This design was run with a modified .lib file in place of the original IHP SG13G2 PDK's. Gate delays, capacitances and power were changed (see the excerpt below), so these are not the results of the original IHP SG13G2. The PDK's .lef, .gds and wire RC files are unchanged.

[config.mk]
export PLATFORM = ihp-sg13g2
export DESIGN_NAME = down_counter_timer
export DESIGN_NICKNAME = d
export VERILOG_FILES = /design/src/rtl/down_counter_timer.sv
export SDC_FILE = /design/constraint.sdc
export NUM_CORES = 1
export LEC_CHECK = 0
export BUFFER_PORTS_ARGS = -buffer_cell sg13g2_buf_2
export CAP_MARGIN = 20
export CORE_AREA = 18 18 87 90
export DETAILED_ROUTE_END_ITERATION = 10
export DIE_AREA = 0 0 105 108
export LIB_FILES = /design/modified/sg13g2_stdcell_typ_1p20V_25C.lib
export PLACE_DENSITY = 0.52
export REMOVE_ABC_BUFFERS = 1
export SLEW_MARGIN = 0
export SYNTH_ARGS = -nofsm -noshare
export SYNTH_HDL_FRONTEND = slang
export SYNTH_SLANG_ARGS = --single-unit
[constraint.sdc]
create_clock -name clk -period 1.2 [get_ports clk]
set_input_delay 0.12 -clock clk [delete_from_list [all_inputs] [get_ports clk]]
set_output_delay 0.12 -clock clk [all_outputs]
set_load 0.02 [all_outputs]
[src/rtl/down_counter_timer.sv]
// down_counter_timer
//
// Loadable programmable down counter for interval timing and event division.
// A start value is loaded, the count then drops by one on every enabled clock,
// and a one-cycle terminal-count pulse marks the edge on which q reaches 0.
// In periodic mode the next enabled edge after terminal count reloads the
// last loaded value. In one-shot mode that edge stops the counter.
//
// Ports:
//   clk       system clock; all state changes on the rising edge
//   rst       asynchronous reset, active low
//   en        count enable; decrement and reload happen only when en=1
//   load      synchronous load strobe; wins over en in every state
//   load_val  start value captured on load
//   mode      0 = one-shot, 1 = periodic; sampled at each terminal decision
//   q         current count (registered)
//   tc        terminal-count pulse (registered), one cycle wide
//   busy      high while the counter is running or sitting at terminal count
//   state_dbg current FSM state encoding, for observation only
module down_counter_timer #(
  parameter int WIDTH = 4
) (
  input  logic             clk,
  input  logic             rst,
  input  logic             en,
  input  logic             load,
  input  logic [WIDTH-1:0] load_val,
  input  logic             mode,
  output logic [WIDTH-1:0] q,
  output logic             tc,
  output logic             busy,
  output logic [1:0]       state_dbg
);

  typedef enum logic [1:0] {
    IDLE = 2'd0,
    RUN  = 2'd1,
    ZERO = 2'd2
  } state_t;

  state_t           state;
  logic [WIDTH-1:0] reload;

  // busy comes straight from the state register, so it changes on the same
  // edge as the state and drops asynchronously with reset.
  assign busy      = (state != IDLE);
  assign state_dbg = state;

  always_ff @(posedge clk or negedge rst) begin
    if (!rst) begin
      q      <= '0;
      reload <= '0;
      tc     <= 1'b0;
      state  <= IDLE;
    end else if (load) begin
      // A zero load never enters RUN, so reload is nonzero whenever the
      // counter is in RUN or ZERO.
      q      <= load_val;
      reload <= load_val;
      tc     <= 1'b0;
      state  <= (load_val != '0) ? RUN : IDLE;
    end else begin
      // tc defaults low every edge so it is a single-cycle pulse even when
      // en stays low while sitting in ZERO.
      tc <= 1'b0;
      if (en) begin
        case (state)
          RUN: begin
            if (q == WIDTH'(1)) begin
              q     <= '0;
              tc    <= 1'b1;
              state <= ZERO;
            end else begin
              q <= q - WIDTH'(1);
            end
          end
          ZERO: begin
            if (mode) begin
              q     <= reload;
              state <= RUN;
            end else begin
              state <= IDLE;
            end
          end
          default: begin
            state <= IDLE;
          end
        endcase
      end
    end
  end

endmodule

[ihp-sg13g2_excerpts/config.mk]
# Excerpt of ihp-sg13g2/config.mk
# A value set with ?= is a default, which the design's own settings replace.
export DONT_USE_CELLS += \
sg13g2_lgcp_1 \
sg13g2_sighold \
sg13g2_slgcp_1 \
sg13g2_dfrbp_2
export MIN_ROUTING_LAYER    ?= Metal2
export MAX_ROUTING_LAYER    ?= Metal5
[ihp-sg13g2_excerpts/tech.lef]
# Excerpt of ihp-sg13g2/lef/sg13g2_tech.lef
LAYER Metal2
  TYPE ROUTING ;
  DIRECTION VERTICAL ;
  PITCH 0.48 ;
  WIDTH 0.20 ;
END Metal2
LAYER Metal3
  TYPE ROUTING ;
  DIRECTION HORIZONTAL ;
  PITCH 0.42 ;
  WIDTH 0.20 ;
END Metal3
LAYER Metal4
  TYPE ROUTING ;
  DIRECTION VERTICAL ;
  PITCH 0.48 ;
  WIDTH 0.20 ;
END Metal4
LAYER Metal5
  TYPE ROUTING ;
  DIRECTION HORIZONTAL ;
  PITCH 0.42 ;
  WIDTH 0.20 ;
END Metal5
# Excerpt of ihp-sg13g2/lef/sg13g2_stdcell.lef
SITE CoreSite
  CLASS CORE ;
  SIZE 0.48 BY 3.78 ;
END CoreSite
[ihp-sg13g2_excerpts/setRC.tcl]
# Excerpt of ihp-sg13g2/setRC.tcl
# kohm/um and pF/um, for estimates until the routed wires are extracted.
set_layer_rc -layer Metal2 -resistance 2.53519E-03 -capacitance 1.69121E-04
set_layer_rc -layer Metal3 -resistance 1.54329E-03 -capacitance 1.82832E-04
set_layer_rc -layer Metal4 -resistance 6.31424E-04 -capacitance 1.66454E-04
set_layer_rc -layer Metal5 -resistance 6.84051E-04 -capacitance 8.57431E-05
set_wire_rc -signal -resistance 2.07259E-03 -capacitance 1.73072E-04
set_wire_rc -clock -resistance 2.48603E-03 -capacitance 1.44812E-04
[ihp-sg13g2_excerpts/modified/cells.lib]
/* modified .lib (not the original values) */
/* Excerpt of the modified library that the flow read. Cells: for some kinds of gate, the type with
   the most total area after synthesis of run 1. Some cells of the worst setup path after synthesis
   of run 1 are included. Delay tables are given for some arcs of that path, cut to the rows and
   columns near its slews and loads. Of an arc's conditions, only those that set its delay on the
   path are kept. The other tables are samples, cut to their first index points. Everything else is
   left out. */
/* /design/modified/sg13g2_stdcell_typ_1p20V_25C.lib (modified) */
library (sg13g2_stdcell_typ_1p20V_25C) {
  delay_model : table_lookup;
  capacitive_load_unit (1,pf);
  leakage_power_unit : "1pW";
  time_unit : "1ns";
  voltage_unit : "1V";
  input_threshold_pct_fall : 50;
  input_threshold_pct_rise : 50;
  nom_voltage : 1.2;
  output_threshold_pct_fall : 50;
  output_threshold_pct_rise : 50;
  slew_lower_threshold_pct_fall : 20;
  slew_lower_threshold_pct_rise : 20;
  slew_upper_threshold_pct_fall : 80;
  slew_upper_threshold_pct_rise : 80;
  power_lut_template (POWER_7x7ds1) {
    variable_1 : input_transition_time;
    variable_2 : total_output_net_capacitance;
  }
  lu_table_template (TIMING_DELAY_7x7ds1) {
    variable_1 : input_net_transition;
    variable_2 : total_output_net_capacitance;
  }
  power_lut_template (passive_POWER_7x1ds1) {
    variable_1 : input_transition_time;
  }
  cell (sg13g2_a21o_1) {
    area : 12.7008;
    pin (X) {
      direction : "output";
      function : "((A1*A2)+B1)";
      timing () {
        related_pin : "A2";
        timing_sense : positive_unate;
        timing_type : combinational;
        when : "!B1";
        cell_rise (TIMING_DELAY_7x7ds1) {
          index_1 ("0.0186, 0.0966");
          index_2 ("0.001, 0.0234");
          values ( \
            "0.074528, 0.136645", \
            "0.103762, 0.166251" \
          );
        }
      }
    }
    pin (A1) {
      direction : "input";
      capacitance : 0.00317957;
      rise_capacitance : 0.00317068;
      fall_capacitance : 0.00318847;
    }
    pin (A2) {
      direction : "input";
      capacitance : 0.00328459;
      rise_capacitance : 0.00333613;
      fall_capacitance : 0.00323304;
    }
    pin (B1) {
      direction : "input";
      capacitance : 0.00307901;
      rise_capacitance : 0.00315427;
      fall_capacitance : 0.00300375;
    }
  }
  cell (sg13g2_a21oi_1) {
    area : 9.072;
    cell_leakage_power : 129.359;
    pin (Y) {
      direction : "output";
      function : "!((A1*A2)+B1)";
      timing () {
        related_pin : "A2";
        timing_sense : negative_unate;
        timing_type : combinational;
        cell_rise (TIMING_DELAY_7x7ds1) {
          index_1 ("0.0186, 0.0966, 0.174");
          index_2 ("0.001, 0.0234");
          values ( \
            "0.048352, 0.164077", \
            "0.0731496, 0.193281", \
            "0.0881197, 0.217779" \
          );
        }
      }
      internal_power () {
        related_pin : "B1";
        rise_power (POWER_7x7ds1) {
          index_1 ("0.0186, 0.0966, 0.174");
          index_2 ("0.001, 0.0234");
          values ( \
            "0.00392451, 0.00470753", \
            "0.00382049, 0.00427202", \
            "0.00408998, 0.00413805" \
          );
        }
      }
    }
    pin (A1) {
      direction : "input";
      capacitance : 0.00352629;
      rise_capacitance : 0.00349353;
      fall_capacitance : 0.00355905;
    }
    pin (A2) {
      direction : "input";
      capacitance : 0.0035679;
      rise_capacitance : 0.00362211;
      fall_capacitance : 0.0035137;
    }
    pin (B1) {
      direction : "input";
      capacitance : 0.0033676;
      rise_capacitance : 0.0034501;
      fall_capacitance : 0.00328511;
    }
  }
  cell (sg13g2_a21oi_2) {
    area : 14.5152;
    pin (Y) {
      direction : "output";
      function : "!((A1*A2)+B1)";
      timing () {
        related_pin : "A2";
        timing_sense : negative_unate;
        timing_type : combinational;
        cell_fall (TIMING_DELAY_7x7ds1) {
          index_1 ("0.0186, 0.0966, 0.174");
          index_2 ("0.001, 0.0468, 0.078");
          values ( \
            "0.0358381, 0.121374, 0.177817", \
            "0.0604564, 0.154275, 0.211166", \
            "0.0762402, 0.18267, 0.241916" \
          );
        }
      }
    }
    pin (A1) {
      direction : "input";
      capacitance : 0.00680126;
      rise_capacitance : 0.00673699;
      fall_capacitance : 0.00686551;
    }
    pin (A2) {
      direction : "input";
      capacitance : 0.00711393;
      rise_capacitance : 0.00722049;
      fall_capacitance : 0.00700736;
    }
    pin (B1) {
      direction : "input";
      capacitance : 0.00659893;
      rise_capacitance : 0.00676453;
      fall_capacitance : 0.00643332;
    }
  }
  cell (sg13g2_and4_1) {
    area : 14.5152;
    cell_leakage_power : 200.52;
    pin (X) {
      direction : "output";
      function : "(A*B*C*D)";
      timing () {
        related_pin : "A";
        timing_sense : positive_unate;
        timing_type : combinational;
        cell_rise (TIMING_DELAY_7x7ds1) {
          index_1 ("0.0186, 0.0966, 0.174");
          index_2 ("0.001, 0.0234");
          values ( \
            "0.124023, 0.214348", \
            "0.156807, 0.24788", \
            "0.183583, 0.275656" \
          );
        }
      }
    }
    pin (A) {
      direction : "input";
      capacitance : 0.00251196;
      rise_capacitance : 0.00249778;
      fall_capacitance : 0.00252613;
    }
    pin (B) {
      direction : "input";
      capacitance : 0.00264554;
      rise_capacitance : 0.00268208;
      fall_capacitance : 0.00260899;
    }
    pin (C) {
      direction : "input";
      capacitance : 0.00264066;
      rise_capacitance : 0.00268707;
      fall_capacitance : 0.00259425;
    }
    pin (D) {
      direction : "input";
      capacitance : 0.0026491;
      rise_capacitance : 0.00270551;
      fall_capacitance : 0.00259268;
    }
  }
  cell (sg13g2_buf_1) {
    area : 7.2576;
    cell_leakage_power : 193.055;
    pin (X) {
      direction : "output";
      function : "A";
      timing () {
        related_pin : "A";
        timing_sense : positive_unate;
        timing_type : combinational;
        cell_rise (TIMING_DELAY_7x7ds1) {
          index_1 ("0.0186, 0.0966, 0.174");
          index_2 ("0.001, 0.0234");
          values ( \
            "0.0472159, 0.109549", \
            "0.0788256, 0.141767", \
            "0.0985986, 0.16224" \
          );
        }
      }
    }
    pin (A) {
      direction : "input";
      capacitance : 0.00301031;
      rise_capacitance : 0.00304933;
      fall_capacitance : 0.00297129;
    }
  }
  cell (sg13g2_dfrbpq_1) {
    area : 48.9888;
    cell_leakage_power : 541.147;
    pin (Q) {
      direction : "output";
      function : "IQ";
      timing () {
        related_pin : "CLK";
        timing_sense : non_unate;
        timing_type : rising_edge;
        cell_rise (TIMING_DELAY_7x7ds1) {
          index_1 ("0.0186, 0.0966");
          index_2 ("0.0234, 0.039, 0.0648");
          values ( \
            "0.212694, 0.254277, 0.323272", \
            "0.249314, 0.291009, 0.35966" \
          );
        }
      }
    }
    pin (CLK) {
      direction : "input";
      capacitance : 0.00312974;
      rise_capacitance : 0.00335537;
      fall_capacitance : 0.0028665;
      internal_power () {
        rise_power (passive_POWER_7x1ds1) {
          index_1 ("0.0186, 0.0966");
          values ( \
            "0.012041, 0.0116199" \
          );
        }
      }
    }
    pin (D) {
      direction : "input";
      capacitance : 0.00160417;
      rise_capacitance : 0.00159277;
      fall_capacitance : 0.00161558;
    }
    pin (RESET_B) {
      direction : "input";
      capacitance : 0.00574793;
      rise_capacitance : 0.00575915;
      fall_capacitance : 0.00573857;
    }
    ff (IQ,IQN) {
      clear : "RESET_B'";
      clocked_on : "CLK";
      next_state : "D";
    }
  }
  cell (sg13g2_inv_1) {
    area : 5.4432;
    cell_leakage_power : 58.593;
    pin (Y) {
      direction : "output";
      function : "!(A)";
      timing () {
        related_pin : "A";
        timing_sense : negative_unate;
        timing_type : combinational;
        cell_rise (TIMING_DELAY_7x7ds1) {
          index_1 ("0.0186, 0.0966");
          index_2 ("0.001, 0.0234, 0.039");
          values ( \
            "0.0193308, 0.0798031, 0.120449", \
            "0.0374434, 0.119736, 0.162001" \
          );
        }
      }
    }
    pin (A) {
      direction : "input";
      capacitance : 0.00260938;
      rise_capacitance : 0.00265647;
      fall_capacitance : 0.0025623;
    }
  }
  cell (sg13g2_mux2_1) {
    area : 18.144;
    cell_leakage_power : 411.386;
    pin (X) {
      direction : "output";
      function : "(!S*A0)+(S*A1)";
      timing () {
        related_pin : "A0";
        timing_sense : positive_unate;
        timing_type : combinational;
        cell_rise (TIMING_DELAY_7x7ds1) {
          index_1 ("0.0186, 0.0966");
          index_2 ("0.001, 0.0234");
          values ( \
            "0.0637652, 0.120764", \
            "0.0924288, 0.149696" \
          );
        }
      }
      internal_power () {
        related_pin : "S";
        rise_power (POWER_7x7ds1) {
          index_1 ("0.0186, 0.0966, 0.174");
          index_2 ("0.001, 0.0234");
          values ( \
            "0.0118906, 0.0123892", \
            "0.0117709, 0.0122442", \
            "0.01173, 0.0121106" \
          );
        }
      }
    }
    pin (A0) {
      direction : "input";
      capacitance : 0.00333666;
      rise_capacitance : 0.00338761;
      fall_capacitance : 0.0032857;
    }
    pin (A1) {
      direction : "input";
      capacitance : 0.00346153;
      rise_capacitance : 0.00351228;
      fall_capacitance : 0.00341078;
    }
    pin (S) {
      direction : "input";
      capacitance : 0.00606037;
      rise_capacitance : 0.00611591;
      fall_capacitance : 0.00600484;
    }
  }
  cell (sg13g2_nand2b_1) {
    area : 9.072;
    cell_leakage_power : 110.611;
    pin (Y) {
      direction : "output";
      function : "!(!A_N*B)";
      timing () {
        related_pin : "A_N";
        timing_sense : positive_unate;
        timing_type : combinational;
        cell_fall (TIMING_DELAY_7x7ds1) {
          index_1 ("0.0186, 0.0966, 0.174");
          index_2 ("0.001, 0.0234");
          values ( \
            "0.0676623, 0.171381", \
            "0.102447, 0.206806", \
            "0.124027, 0.228707" \
          );
        }
      }
    }
    pin (A_N) {
      direction : "input";
      capacitance : 0.00248882;
      rise_capacitance : 0.00252203;
      fall_capacitance : 0.00245561;
    }
    pin (B) {
      direction : "input";
      capacitance : 0.00335816;
      rise_capacitance : 0.00348952;
      fall_capacitance : 0.00322681;
    }
  }
  cell (sg13g2_nor2b_2) {
    area : 12.7008;
    pin (Y) {
      direction : "output";
      function : "!(A+!B_N)";
      timing () {
        related_pin : "B_N";
        timing_sense : positive_unate;
        timing_type : combinational;
        cell_rise (TIMING_DELAY_7x7ds1) {
          index_1 ("0.0186, 0.0966, 0.174");
          index_2 ("0.001, 0.0468");
          values ( \
            "0.0636314, 0.173325", \
            "0.094433, 0.204223", \
            "0.114882, 0.225314" \
          );
        }
      }
    }
    pin (A) {
      direction : "input";
      capacitance : 0.00697613;
      rise_capacitance : 0.00716842;
      fall_capacitance : 0.00678386;
    }
    pin (B_N) {
      direction : "input";
      capacitance : 0.00329698;
      rise_capacitance : 0.00335177;
      fall_capacitance : 0.00324218;
    }
  }
  cell (sg13g2_nor3_1) {
    area : 9.072;
    cell_leakage_power : 80.8215;
    pin (Y) {
      direction : "output";
      function : "!(A+B+C)";
    }
    pin (A) {
      direction : "input";
      capacitance : 0.00370351;
      rise_capacitance : 0.00365326;
      fall_capacitance : 0.00375374;
    }
    pin (B) {
      direction : "input";
      capacitance : 0.00371738;
      rise_capacitance : 0.00370556;
      fall_capacitance : 0.00372921;
    }
    pin (C) {
      direction : "input";
      capacitance : 0.00356547;
      rise_capacitance : 0.0036607;
      fall_capacitance : 0.00347025;
    }
  }
  cell (sg13g2_o21ai_1) {
    area : 9.072;
    cell_leakage_power : 183.628;
    pin (Y) {
      direction : "output";
      function : "!((A1+A2)*B1)";
      timing () {
        related_pin : "A1";
        timing_sense : negative_unate;
        timing_type : combinational;
        cell_rise (TIMING_DELAY_7x7ds1) {
          index_1 ("0.0186, 0.0966");
          index_2 ("0.001, 0.0234, 0.039");
          values ( \
            "0.0608258, 0.203501, 0.301195", \
            "0.086767, 0.232989, 0.330942" \
          );
        }
      }
    }
    pin (A1) {
      direction : "input";
      capacitance : 0.00387728;
      rise_capacitance : 0.00398381;
      fall_capacitance : 0.00377076;
    }
    pin (A2) {
      direction : "input";
      capacitance : 0.00384169;
      rise_capacitance : 0.00405667;
      fall_capacitance : 0.00362671;
    }
    pin (B1) {
      direction : "input";
      capacitance : 0.00369107;
      rise_capacitance : 0.00379456;
      fall_capacitance : 0.00358759;
    }
  }
  cell (sg13g2_or2_2) {
    area : 10.8864;
    cell_leakage_power : 280.759;
    pin (X) {
      direction : "output";
      function : "(A+B)";
      timing () {
        related_pin : "A";
        timing_sense : positive_unate;
        timing_type : combinational;
        cell_rise (TIMING_DELAY_7x7ds1) {
          index_1 ("0.0186, 0.0966");
          index_2 ("0.001, 0.0468");
          values ( \
            "0.0426095, 0.0884397", \
            "0.0691981, 0.11552" \
          );
        }
      }
    }
    pin (A) {
      direction : "input";
      capacitance : 0.00252977;
      rise_capacitance : 0.0025177;
      fall_capacitance : 0.00254185;
    }
    pin (B) {
      direction : "input";
      capacitance : 0.00235214;
      rise_capacitance : 0.00240611;
      fall_capacitance : 0.00229816;
    }
  }
  cell (sg13g2_xnor2_1) {
    area : 14.5152;
    cell_leakage_power : 296.046;
    pin (Y) {
      direction : "output";
      function : "!(A^B)";
      timing () {
        related_pin : "A";
        timing_sense : non_unate;
        timing_type : combinational;
        cell_rise (TIMING_DELAY_7x7ds1) {
          index_1 ("0.0186, 0.0966, 0.174");
          index_2 ("0.001, 0.0234");
          values ( \
            "0.0429729, 0.147268", \
            "0.0647309, 0.172681", \
            "0.0782473, 0.19463" \
          );
        }
      }
    }
    pin (A) {
      direction : "input";
      capacitance : 0.00612775;
      rise_capacitance : 0.00616393;
      fall_capacitance : 0.00609157;
    }
    pin (B) {
      direction : "input";
      capacitance : 0.00554626;
      rise_capacitance : 0.00556947;
      fall_capacitance : 0.00552304;
    }
  }
}
# results with the modified .lib
# ---- After elaboration in Yosys (flattened, before gate mapping)
# Cells that the tools add are included.
dict set report totals {
  ff_bits 11
  wordCells 31
}
dict set report op_classes {
  add_sub_neg 1
  eq_ne 5
  muxes 15
  reduce_logical 6
}
# op count
set op_table {}
lappend op_table {{4-bit two-way mux} 4}
lappend op_table {{4-bit case mux with 2 select lines} 1}
lappend op_table {{1-bit two-way mux} 6}
lappend op_table {{2-bit two-way mux} 3}
lappend op_table {{3-bit inequality test (second input constant)} 2}
lappend op_table {{4-bit by 1-bit equality test with 1-bit output (second input constant)} 1}
lappend op_table {{2-bit case mux with 2 select lines} 1}
lappend op_table {{2-bit nonzero test} 2}
lappend op_table {{4-bit nonzero test} 1}
lappend op_table {{4-bit by 1-bit subtractor with 4-bit output (second input constant)} 1}
lappend op_table {{3-bit AND reduction} 1}
lappend op_table {{3-bit nonzero test} 1}
lappend op_table {{2-bit by 1-bit equality test with 1-bit output (second input constant)} 1}
lappend op_table {{2-bit equality test (second input constant)} 1}
lappend op_table {{2-bit AND reduction} 1}

# ---- Logic depth before layout (Yosys ltp)
# Gate-level depths: netlist of run 1.
dict set report depth {
  ltp_word 5
  mapped_depth 5
  ltp_nobuf 5
}

# ---- Worst setup path after synthesis of run 1
# Ideal clock, no wire load.
dict set report synth_timing {
  path_kind {reg2reg}
  start {register state[1], in the netlist state_dbg[1]}
  end {register q[3]}
  setup_time_ns 0.119
  t_arrival_ns 0.778
  required_ns 1.081
  slack_ns 0.303
  path_stages_with_launch 6
  n_path_buf 0
  synth_period_minus_slack_ns 0.897
  cell_sequence {dfrbpq_1 nor2b_2 a21o_1 a21oi_2 nand2b_1 a21oi_1}
}
dict set report synth_via {
  elab_chain_len 4
  word_cells_on_any_way 8
}
# item line
set synth_rtl {}
lappend synth_rtl {{start, declared} 41} ;# state_t state;
lappend synth_rtl {{start signal, assigned} 61} ;# state <= (load_val != '0) ? RUN : IDLE;
lappend synth_rtl {{2-bit equality test or 2-bit by 1-bit equality test with 1-bit output (tied branches)} 67} ;# case (state)
lappend synth_rtl {{4-bit case mux with 2 select lines} 67}
lappend synth_rtl {{4-bit two-way mux} 66} ;# if (en) begin
lappend synth_rtl {{4-bit two-way mux} 55} ;# end else if (load) begin
lappend synth_rtl {{end signal, assigned} 58} ;# q <= load_val;
lappend synth_rtl {{end signal, assigned} 74} ;# q <= q - WIDTH'(1);
lappend synth_rtl {{end signal, assigned} 79} ;# q <= reload;
lappend synth_rtl {{end, declared} 29} ;# output logic [WIDTH-1:0] q,
# Several ways; a longest one is shown, not always the timed one. The select of a mux whose other input is x is not followed.
# A chain may end at the register's enable or synchronous reset.

# ---- Final worst setup path of run 1
# Same ends and word-level chain as after synthesis.

# ---- Cells and area after synthesis of run 1, for the excerpt's cell types
# cell_type count area_um2
set synth_cells_by_type {}
lappend synth_cells_by_type {dfrbpq_1 11 538.9}
lappend synth_cells_by_type {mux2_1 4 72.6}
lappend synth_cells_by_type {a21oi_1 7 63.5}
lappend synth_cells_by_type {o21ai_1 6 54.4}
lappend synth_cells_by_type {a21o_1 4 50.8}
lappend synth_cells_by_type {nand2b_1 4 36.3}
lappend synth_cells_by_type {inv_1 6 32.7}
lappend synth_cells_by_type {nor3_1 3 27.2}
lappend synth_cells_by_type {a21oi_2 1 14.5}
lappend synth_cells_by_type {and4_1 1 14.5}
lappend synth_cells_by_type {xnor2_1 1 14.5}
lappend synth_cells_by_type {nor2b_2 1 12.7}
lappend synth_cells_by_type {or2_2 1 10.9}
lappend synth_cells_by_type {buf_1 1 7.3}
lappend synth_cells_by_type {{types not in the excerpt (9)} 14 136.0}
lappend synth_cells_by_type {total 65 1086.8}

# ---- Cell delays on the worst setup path before layout of run 1
# Ideal clock, no wire load.
dict set report synth_path_start {
  path_kind {reg2reg}
  launch_clk_at_ns 0.0000
}
# cell_type pins edges input_transition_ns fanout output_load_pF arc_delay_ns out_arrival_ns
set synth_arcs {}
lappend synth_arcs {dfrbpq_1 {CLK to Q} {rise to rise} 0.0000 7 0.0405 0.2496 0.2496}
lappend synth_arcs {nor2b_2 {B_N to Y} {rise to rise} 0.1648 6 0.0202 0.1586 0.4082}
lappend synth_arcs {a21o_1 {A2 to X} {rise to rise} 0.0913 1 0.0072 0.1191 0.5273}
lappend synth_arcs {a21oi_2 {A2 to Y} {rise to fall} 0.0399 7 0.0238 0.0863 0.6136}
lappend synth_arcs {nand2b_1 {A_N to Y} {fall to fall} 0.0773 1 0.0035 0.1055 0.7192}
lappend synth_arcs {a21oi_1 {A2 to Y} {fall to rise} 0.0406 1 0.0016 0.0584 0.7776}
dict set report synth_path_end {
  t_arrival_ns 0.7776
  required_ns 1.0810
  slack_ns 0.3034
}

# results with the modified .lib
==> metrics.yaml, run 1 <==
final_layout:
  antenna_cells: 0
  fill_cells: 328
  final_common_cell: "buf_2"
  layout.nets: 97
  design_area_um2: 1280
  layout-drive-gt1-share_pct: 26.4
  mostFrequentLayoutCells: "buf_2, dfrbpq_1, a21oi_1, inv_1, o21ai_1"
  areaGrowthSynthToFinish_pct: 18.0
sta:
  clock_skew_ns: 0.0000621
  worstMarginPinSlew_ns: 0.229
  holdWs_ns: 0.107
  drv_fanout: 0
  slew_headroom_pct: 90.9
  grt_setup_unrepaired: "false"
  min_period_ns: 0.987
  final-max-slew-violation-count: 0
  timing_hold_violations_final: 0
  finalCritPeriodShare_pct: 82.3
  setup_viol: 0
  setup_tns_ns: 0
  clock.fmax_mhz: 1010
route:
  vias: 567
  drc: 0
  final_antenna_net_count: 0
  first_pass_iters: 4
  drt-metal2-wl_um: 1180
  wire_per_inst_um: 27.0
  metal3_length_um: 1100
  routed_wl_um: 2350
  post_drt_via_cell_ratio: 6.52
  drt_iter0_markers: 17
  metal4_length_um: 70
outcome:
  status: "completed"
worst_setup_path:
  cp_data_arrival_time_ns: 1.05
  reg2reg_slack_ns: 0.21
  r2r_cells: 5
  critical_path_class: "flop to flop"
  reg2reg_to: "q[3]"
  critPathLaunch: "state_dbg[1]"
  crit_chain: "nor2b_2 -> a21o_1 -> a21oi_2 -> nand2b_1 -> a21oi_1"
  critPathSlowestCell: "dfrbpq_1"
  slowest_delay_ns: 0.27
  r2r_start: "state_dbg[1]"
  endpoint: "q[3]"
  crit_path_end_kind: "flop"
  crit_fanout: 7
  required_ns: 1.26
  worstSetupStartpointType: "flop"
die:
  dieArea_um2: 11300
  core_um2: 4670
  die-width_um: 105
  die_height_um: 108
  tap_cells: 0
  initial_utilization_pct: 23.3
  io-pin-count: 17
  rows: 18
synthesis:
  ys_seq_area_share_pct: 49.6
  syn_area_per_cell_um2: 16.7
  ys_types: 23
  synth_cells: 65
  ys_ff_latch: 11
  syn-cell-area_um2: 1090
  yosys_warnings: 1
global_routing:
  antenna_found_initial: 0
  overflow: 0
  grt_start_max_net_pins: 9
  grt_pass1_wl_um: 3750
  grt.total_usage_pct: 3.05
  first_global_vias: 588
placed_design:
  placed_area_um2: 1250
  gp_congestion: 0.441
  portBuffers: 16
  dp_hpwl_um: 1860
clocking:
  numCtsBuffers: 3
  cts_tree: "built"
  cts.sinks: 11
  htreeDepth: 1
  cts-resized-gates: 0
  root_buffer: "buf_2"
  clk_pin_slew_ns: 0.07
  cts_hold_buf: 0
  clockBufferDepth: 2
  cts_setup_buffers: 0
  insertion_delay_ns: 0.17
job:
  cap_violations: 0
power:
  ir_drop_uv: 2450
  p_per_area_nw_per_um2: 800
  leakage_nw: 227
min_path:
  holdCritPathClass: "input port to flop"
-- metrics by stage --
stage / util [%] / instances / power (mW) / worst slack, ns
2_1_floorplan: - / 64 / 0.740 / 0.305
3_3_place_gp: 26.7 / 83 / 0.831 / 0.244
3_5_place_dp: 26.7 / 83 / 0.832 / 0.246
4_1_cts: 27.5 / 87 / 1.03 / 0.210
5_1_grt: 27.5 / 87 / 1.06 / 0.139
6_report: 27.5 / 87 / 1.03 / 0.213
-- critical path: cells and delay by family (launching register included) --
family | cells | cell delay, ns
AOI/OAI and AO/OA | 3 | 0.30
DFF | 1 | 0.27
and+or+nand+nor | 2 | 0.30
-- synth_stat cells --
master    instances  share of area [%]
dfrbpq_1         11                 50
a22oi_1           1                1.0
nand2b_1          4                3.3
nand2_1           2                1.3
xnor2_1           1                1.3
nor3_1            3                2.5
nand3_1           1               0.83
a221oi_1          2                2.7
a21o_1            4                4.7
or2_2             1                1.0
a21oi_2           1                1.3
nor2b_2           1                1.2
and2_1            1               0.83
mux2_1            4                6.7
a21oi_1           7                5.8
nand4_1           2                2.0
nor2_1            3                2.0
nor2b_1           1               0.83
nor4_1            1                1.0
o21ai_1           6                5.0
and4_1            1                1.3
inv_1             6                3.0
buf_1             1               0.67
-- layer usage --
layer   vias up  GRT usage, %  share of wire [%]
Metal1      284             -                  -
Metal2      267          7.57                 50
Metal3       16          4.89                 47
Metal4        0             0                3.0
Metal5        -             0                  0
-- layout make-up --
cell class	count	area (um2)	share of cell area (%)
Clock buffer	4	36.3	2.83
Inverter	6	32.7	2.55
Sequential cell	11	539	42.0
Multi-Input combinational cell	47	508	39.6
Timing Repair Buffer	19	167	13.0
-- report_power, final --
part,internal [mW],switching [mW]
sequential,0.586,0.0297
combinational,0.113,0.0923
clock,0.113,0.0923
-- sequential cells by signal (all words and copies together), names as in the netlist --
register	flops
reload	4
state_dbg	2
q	4
tc	1
-- worst min-delay path by stage --
stage / start / end / slack, ns / cells past startpoint
2_1_floorplan: load / state_dbg[1] / 0.17 / 1
3_3_place_gp: reload[3] / reload[3] / 0.28 / 2
3_5_place_dp: reload[1] / reload[1] / 0.29 / 1
4_1_cts: load / state_dbg[1] / 0.1 / 2
5_1_grt: load / state_dbg[1] / 0.1 / 2
6_report: load / state_dbg[1] / 0.11 / 2
-- cell families (layout without fill, tap and decap cells) --
| logic type | Yosys count | after routing | share of synthesized area [%] |
|---|---|---|---|
| mux | 4 | 4 | 6.68 |
| compound gates | 21 | 21 | 20.5 |
| buf+inv | 7 | 29 | 3.67 |
| flops | 11 | 11 | 49.6 |
| simple gates | 21 | 21 | 18.2 |
| xor+xnor | 1 | 1 | 1.34 |
Power figures use the tool's default switching activity.
==> run 2, diff against run 1 <==
==> constraint.sdc (replaced) <==
create_clock -name clk -period 1 [get_ports clk]
set_input_delay 0.1 -clock clk [delete_from_list [all_inputs] [get_ports clk]]
set_output_delay 0.1 -clock clk [all_outputs]
set_load 0.02 [all_outputs]
# results with the modified .lib
==> run 2 against run 1 <==
  * Routed wire length fell by 5.1%
  * Die area did not move
  * Global-route usage fell by 0.091 points
  * Sequential power rose by 19%
  * Clock power rose by 21%
  * Critical path type unchanged
  * Critical endpoint unchanged
==> metrics.yaml, run 2 (synthesis gave the netlist of run 1 again) <==
outcome:
  status: "completed"
power:
  p_sw_share_pct: 20.8
  p_sw_mw: 0.258
  p_per_area_nw_per_um2: 949
  power.internal_mw: 0.981
  leakage_nw: 226
  p_clk_share_pct: 20.1
  ir_drop_uv: 4930
  pwr-share-comb_pct: 20.7
  seq_power_share_pct: 59.2
  power_mw: 1.24
sta:
  min_period_ns: 0.912
  holdWs_ns: 0.0909
  timing_hold_violations_final: 0
  finalCritPeriodShare_pct: 91.2
  clock_skew_ns: 0.000960
  grt_setup_unrepaired: "false"
  worstMarginPinSlew_ns: 0.229
  setup_tns_ns: 0
  drv_fanout: 0
  clock.fmax_mhz: 1100
  final-max-slew-violation-count: 0
  slew_headroom_pct: 90.9
  setup_viol: 0
worst_setup_path:
  crit_path_end_kind: "flop"
  r2r_start: "state_dbg[1]"
  critPathLaunch: "state_dbg[1]"
  worstSetupStartpointType: "flop"
  cp_data_arrival_time_ns: 0.97
  required_ns: 1.06
  r2r_cells: 5
  crit_fanout: 7
  critical_path_class: "flop to flop"
min_path:
  min_path_cells: 2
  hold_path_startpoint: "load"
  holdCritPathClass: "input port to flop"
clocking:
  cts_setup_buffers: 0
  htreeDepth: 1
  cts_hold_buf: 0
  clockBufferDepth: 2
  clk_pin_slew_ns: 0.07
  numCtsBuffers: 3
  insertion_delay_ns: 0.17
  cts-resized-gates: 0
  cts.sinks: 11
  cts_tree: "built"
  root_buffer: "buf_2"
placed_design:
  portBuffers: 16
  dp_hpwl_um: 1770
  gp_congestion: 0.439
die:
  core_um2: 4670
  io-pin-count: 17
  rows: 18
  tap_cells: 0
  dieArea_um2: 11300
  initial_utilization_pct: 23.3
  die_height_um: 108
  die-width_um: 105
job:
  cap_violations: 0
route:
  drt_iter0_markers: 40
  routed_wl_um: 2230
  post_drt_via_cell_ratio: 6.19
  vias: 557
  final_antenna_net_count: 0
  drc: 0
  wire_per_inst_um: 24.7
  first_pass_iters: 4
global_routing:
  grt-busiest-layer: "Metal2"
  grt_start_max_net_pins: 9
  grt_pass1_wl_um: 3790
  grt.total_usage_pct: 2.96
  grtUsagemetal3_pct: 5.19
  use_metal2_pct: 6.78
  antenna_found_initial: 0
  metal4_usage_pct: 0
  first_global_vias: 590
  overflow: 0
final_layout:
  areaGrowthSynthToFinish_pct: 20.2
  ff_latch_area_um2: 541
  antenna_cells: 0
  final_common_cell: "buf_2"
  post-route-util_pct: 28.0
  multi_input_area_um2: 508
  layout-drive-gt1-share_pct: 26.7
  fill_cells: 329
  mostFrequentLayoutCells: "buf_2, dfrbpq_1, a21oi_1"
  layout.nets: 100
## run 2: changes by cell type in the layout (fill, tap and decap cells not counted)
cell | before | now
dfrbpq_2 | 0 | 1
buf_1 | 3 | 6
dfrbpq_1 | 11 | 10
## run 2: cell type report
type | count | share of cell area, %
multi-input combinational | 47 | 38.9
timing repair buffer | 22 | 14.4
sequential | 11 | 41.4
clock buffer | 4 | 2.78
inverter | 6 | 2.50
## run 2: worst paths after layout
kind / to / slack [ns]
min reg2reg: reload[3] / 0.30
max in group asynchronous: reload[2] / 0.62
min: state_dbg[1] / 0.09
max: q[3] / 0.09
min in group asynchronous: state_dbg[1] / 0.17
max reg2reg: q[3] / 0.09
## run 2: power groups by stage
stage,Clock [mW],Combinational (mW),Sequential [mW]
after floorplan,0,0.126,0.763
after global placement,0,0.260,0.746
after detailed placement,0,0.257,0.747
after CTS,0.256,0.259,0.733
after global routing,0.271,0.280,0.739
final,0.249,0.256,0.734
## run 2: metrics by stage
| stage | worst slack, ns | area, um2 | instances |
|---|---|---|---|
| after global placement | 0.103 | 1270 | 86 |
| after CTS | 0.0412 | 1300 | 90 |
| final | 0.0884 | 1310 | 90 |
| after detailed placement | 0.0699 | 1270 | 86 |
| after global routing | 0.0155 | 1310 | 90 |
| after floorplan | 0.105 | 1080 | 64 |
## run 2: layer usage
metal / wire length [um] / part of all wire (%) / vias to the layer above
Metal3: 1100 / 49 / 5
Metal5: 0 / 0 / -
Metal1: - / - / 291
Metal2: 1090 / 49 / 261
Metal4: 34 / 1.5 / 0
## run 2: worst max-delay path, cell delays in order, from the launching register on
cell	delay, ns
dfrbpq_2	0.23
nor2b_2	0.14
a21o_1	0.13
a21oi_2	0.10
nand2b_1	0.12
a21oi_1	0.07
==> run 3, diff against run 2 <==
--- a/config.mk
+++ b/config.mk
@@ -6,12 +6,13 @@
 export NUM_CORES = 1
 export LEC_CHECK = 0
 export BUFFER_PORTS_ARGS = -buffer_cell sg13g2_buf_2
-export CAP_MARGIN = 20
+export CELL_PAD_IN_SITES_DETAIL_PLACEMENT = 1
+export CELL_PAD_IN_SITES_GLOBAL_PLACEMENT = 2
 export CORE_AREA = 18 18 87 90
 export DETAILED_ROUTE_END_ITERATION = 10
 export DIE_AREA = 0 0 105 108
 export LIB_FILES = /design/modified/sg13g2_stdcell_typ_1p20V_25C.lib
-export PLACE_DENSITY = 0.52
+export PLACE_DENSITY = 0.69
 export REMOVE_ABC_BUFFERS = 1
 export SLEW_MARGIN = 0
 export SYNTH_ARGS = -nofsm -noshare
# results with the modified .lib
==> run 3 against run 2 <==
  * Die area unchanged
  * Clock skew increased by 0.0077 ns
  * Fmax increased by 0.29%
  * Highest routed layer unchanged
  * First-iteration DRC count decreased by 28%
  * Design area increased by 0.28%
  * Critical endpoint unchanged
  * Via count increased by 1.1%
==> metrics.yaml, run 3 (synthesis gave the netlist of run 1 again) <==
outcome:
  status: "completed"
sta:
  worstMarginPinSlew_ns: 0.202
  min_period_ns: 0.909
  clock_skew_ns: 0.00861
  finalCritPeriodShare_pct: 90.9
  grt_setup_unrepaired: "false"
  setup_tns_ns: 0
  setup_slack_ns: 0.0910
  slew_headroom_pct: 91.9
  timing_hold_violations_final: 0
  final-max-slew-violation-count: 0
  setup_viol: 0
  drv_fanout: 0
  clock.fmax_mhz: 1100
worst_setup_path:
  crit_path_end_kind: "flop"
  required_ns: 1.05
  crit_fanout: 7
  slowest_delay_ns: 0.23
  critPathSlowestCell: "dfrbpq_2"
  crit_buf_inv: 0
  crit_chain: "nor2b_2 -> a21o_1 -> a21oi_2 -> nand2b_1 -> a21oi_1"
  critical_path_class: "flop to flop"
  worstSetupStartpointType: "flop"
  critPathTopFamily: "compound AO/OA/AOI/OAI gates"
  cp_data_arrival_time_ns: 0.96
global_routing:
  overflow: 0
  first_global_vias: 600
  grt_pass1_wl_um: 3990
  grt.total_usage_pct: 3.25
  antenna_found_initial: 0
  grt_start_max_net_pins: 9
clocking:
  root_buffer: "buf_2"
  numCtsBuffers: 3
  cts-resized-gates: 0
  cts_setup_buffers: 0
  htreeDepth: 1
  cts.sinks: 11
  cts_tree: "built"
  insertion_delay_ns: 0.17
  cts_hold_buf: 0
  clockBufferDepth: 2
  clk_pin_slew_ns: 0.08
placed_design:
  gp_congestion: 0.448
  portBuffers: 16
  dp_hpwl_um: 2010
  place_ws_ns: 0.0583
job:
  cap_violations: 0
final_layout:
  fill_cells: 359
  multi_input_area_um2: 519
  final_common_cell: "buf_2"
  post-route-util_pct: 28.0
  layout-drive-gt1-share_pct: 28.1
  antenna_cells: 0
  layout.nets: 99
  ff_latch_area_um2: 541
  mostFrequentLayoutCells: "buf_2, dfrbpq_1, a21oi_1, inv_1, o21ai_1"
  areaGrowthSynthToFinish_pct: 20.5
power:
  leakage_nw: 218
  ir_drop_uv: 7310
  p_per_area_nw_per_um2: 955
route:
  metal3_length_um: 1230
  first_pass_iters: 4
  wire_per_inst_um: 28.5
  post_drt_via_cell_ratio: 6.33
  drt_iter0_markers: 29
  highest_layer: "Metal4"
  drt-metal2-wl_um: 1300
  final_antenna_net_count: 0
  routed_wl_um: 2540
  vias: 563
  metal4_length_um: 7
  drc: 0
die:
  die_height_um: 108
  core_um2: 4670
  io-pin-count: 17
  dieArea_um2: 11300
  die-width_um: 105
  initial_utilization_pct: 23.3
  tap_cells: 0
  rows: 18
min_path:
  holdCritPathClass: "input port to flop"
run 3: cell types whose count changed in the layout (fill, tap and decap cells not counted), sizes merged:
cell and delta:
buf -1
run 3: final timing paths:
check	startpoint	end	slack (ns)	cells past startpoint
worst max-delay path	state_dbg[1]	q[3]	0.09	5
worst min-delay path	load_val[1]	reload[1]	0.1	2
worst max register to register	state_dbg[1]	q[3]	0.09	5
worst min register to register	reload[3]	reload[3]	0.30	2
max in group asynchronous	rst	reload[2]	0.59	2
min in group asynchronous	rst	tc	0.15	1
run 3: per-layer routing:
layer	up-vias	GRT usage, %
Metal5	-	0
Metal4	0	0.123
Metal3	4	5.25
Metal2	267	7.89
Metal1	292	-
run 3: final cells by class:
cell class                      instances  area share, %
Timing Repair Buffer                   21           13.9
Multi-Input combinational cell         47           39.6
Inverter                                6           2.49
Sequential cell                        11           41.3
Clock buffer                            4           2.77
run 3: per-stage QoR:
| stage | hold WS [ns] | cell area (um2) | power (mW) | cells |
|---|---|---|---|---|
| 4_1_cts | 0.0982 | 1300 | 1.25 | 89 |
| 3_5_place_dp | 0.283 | 1260 | 1.01 | 85 |
| 3_3_place_gp | 0.285 | 1260 | 1.01 | 85 |
| 2_1_floorplan | 0.149 | 1080 | 0.888 | 64 |
| 6_report | 0.0951 | 1310 | 1.25 | 89 |
| 5_1_grt | 0.0831 | 1310 | 1.31 | 89 |
run 3: power breakdown:
part / total, mW / internal, mW / switching (mW)
registers: 0.742 / 0.703 / 0.0387
clock network: 0.251 / 0.136 / 0.115
logic: 0.259 / 0.141 / 0.117
total: 1.25 / 0.980 / 0.271
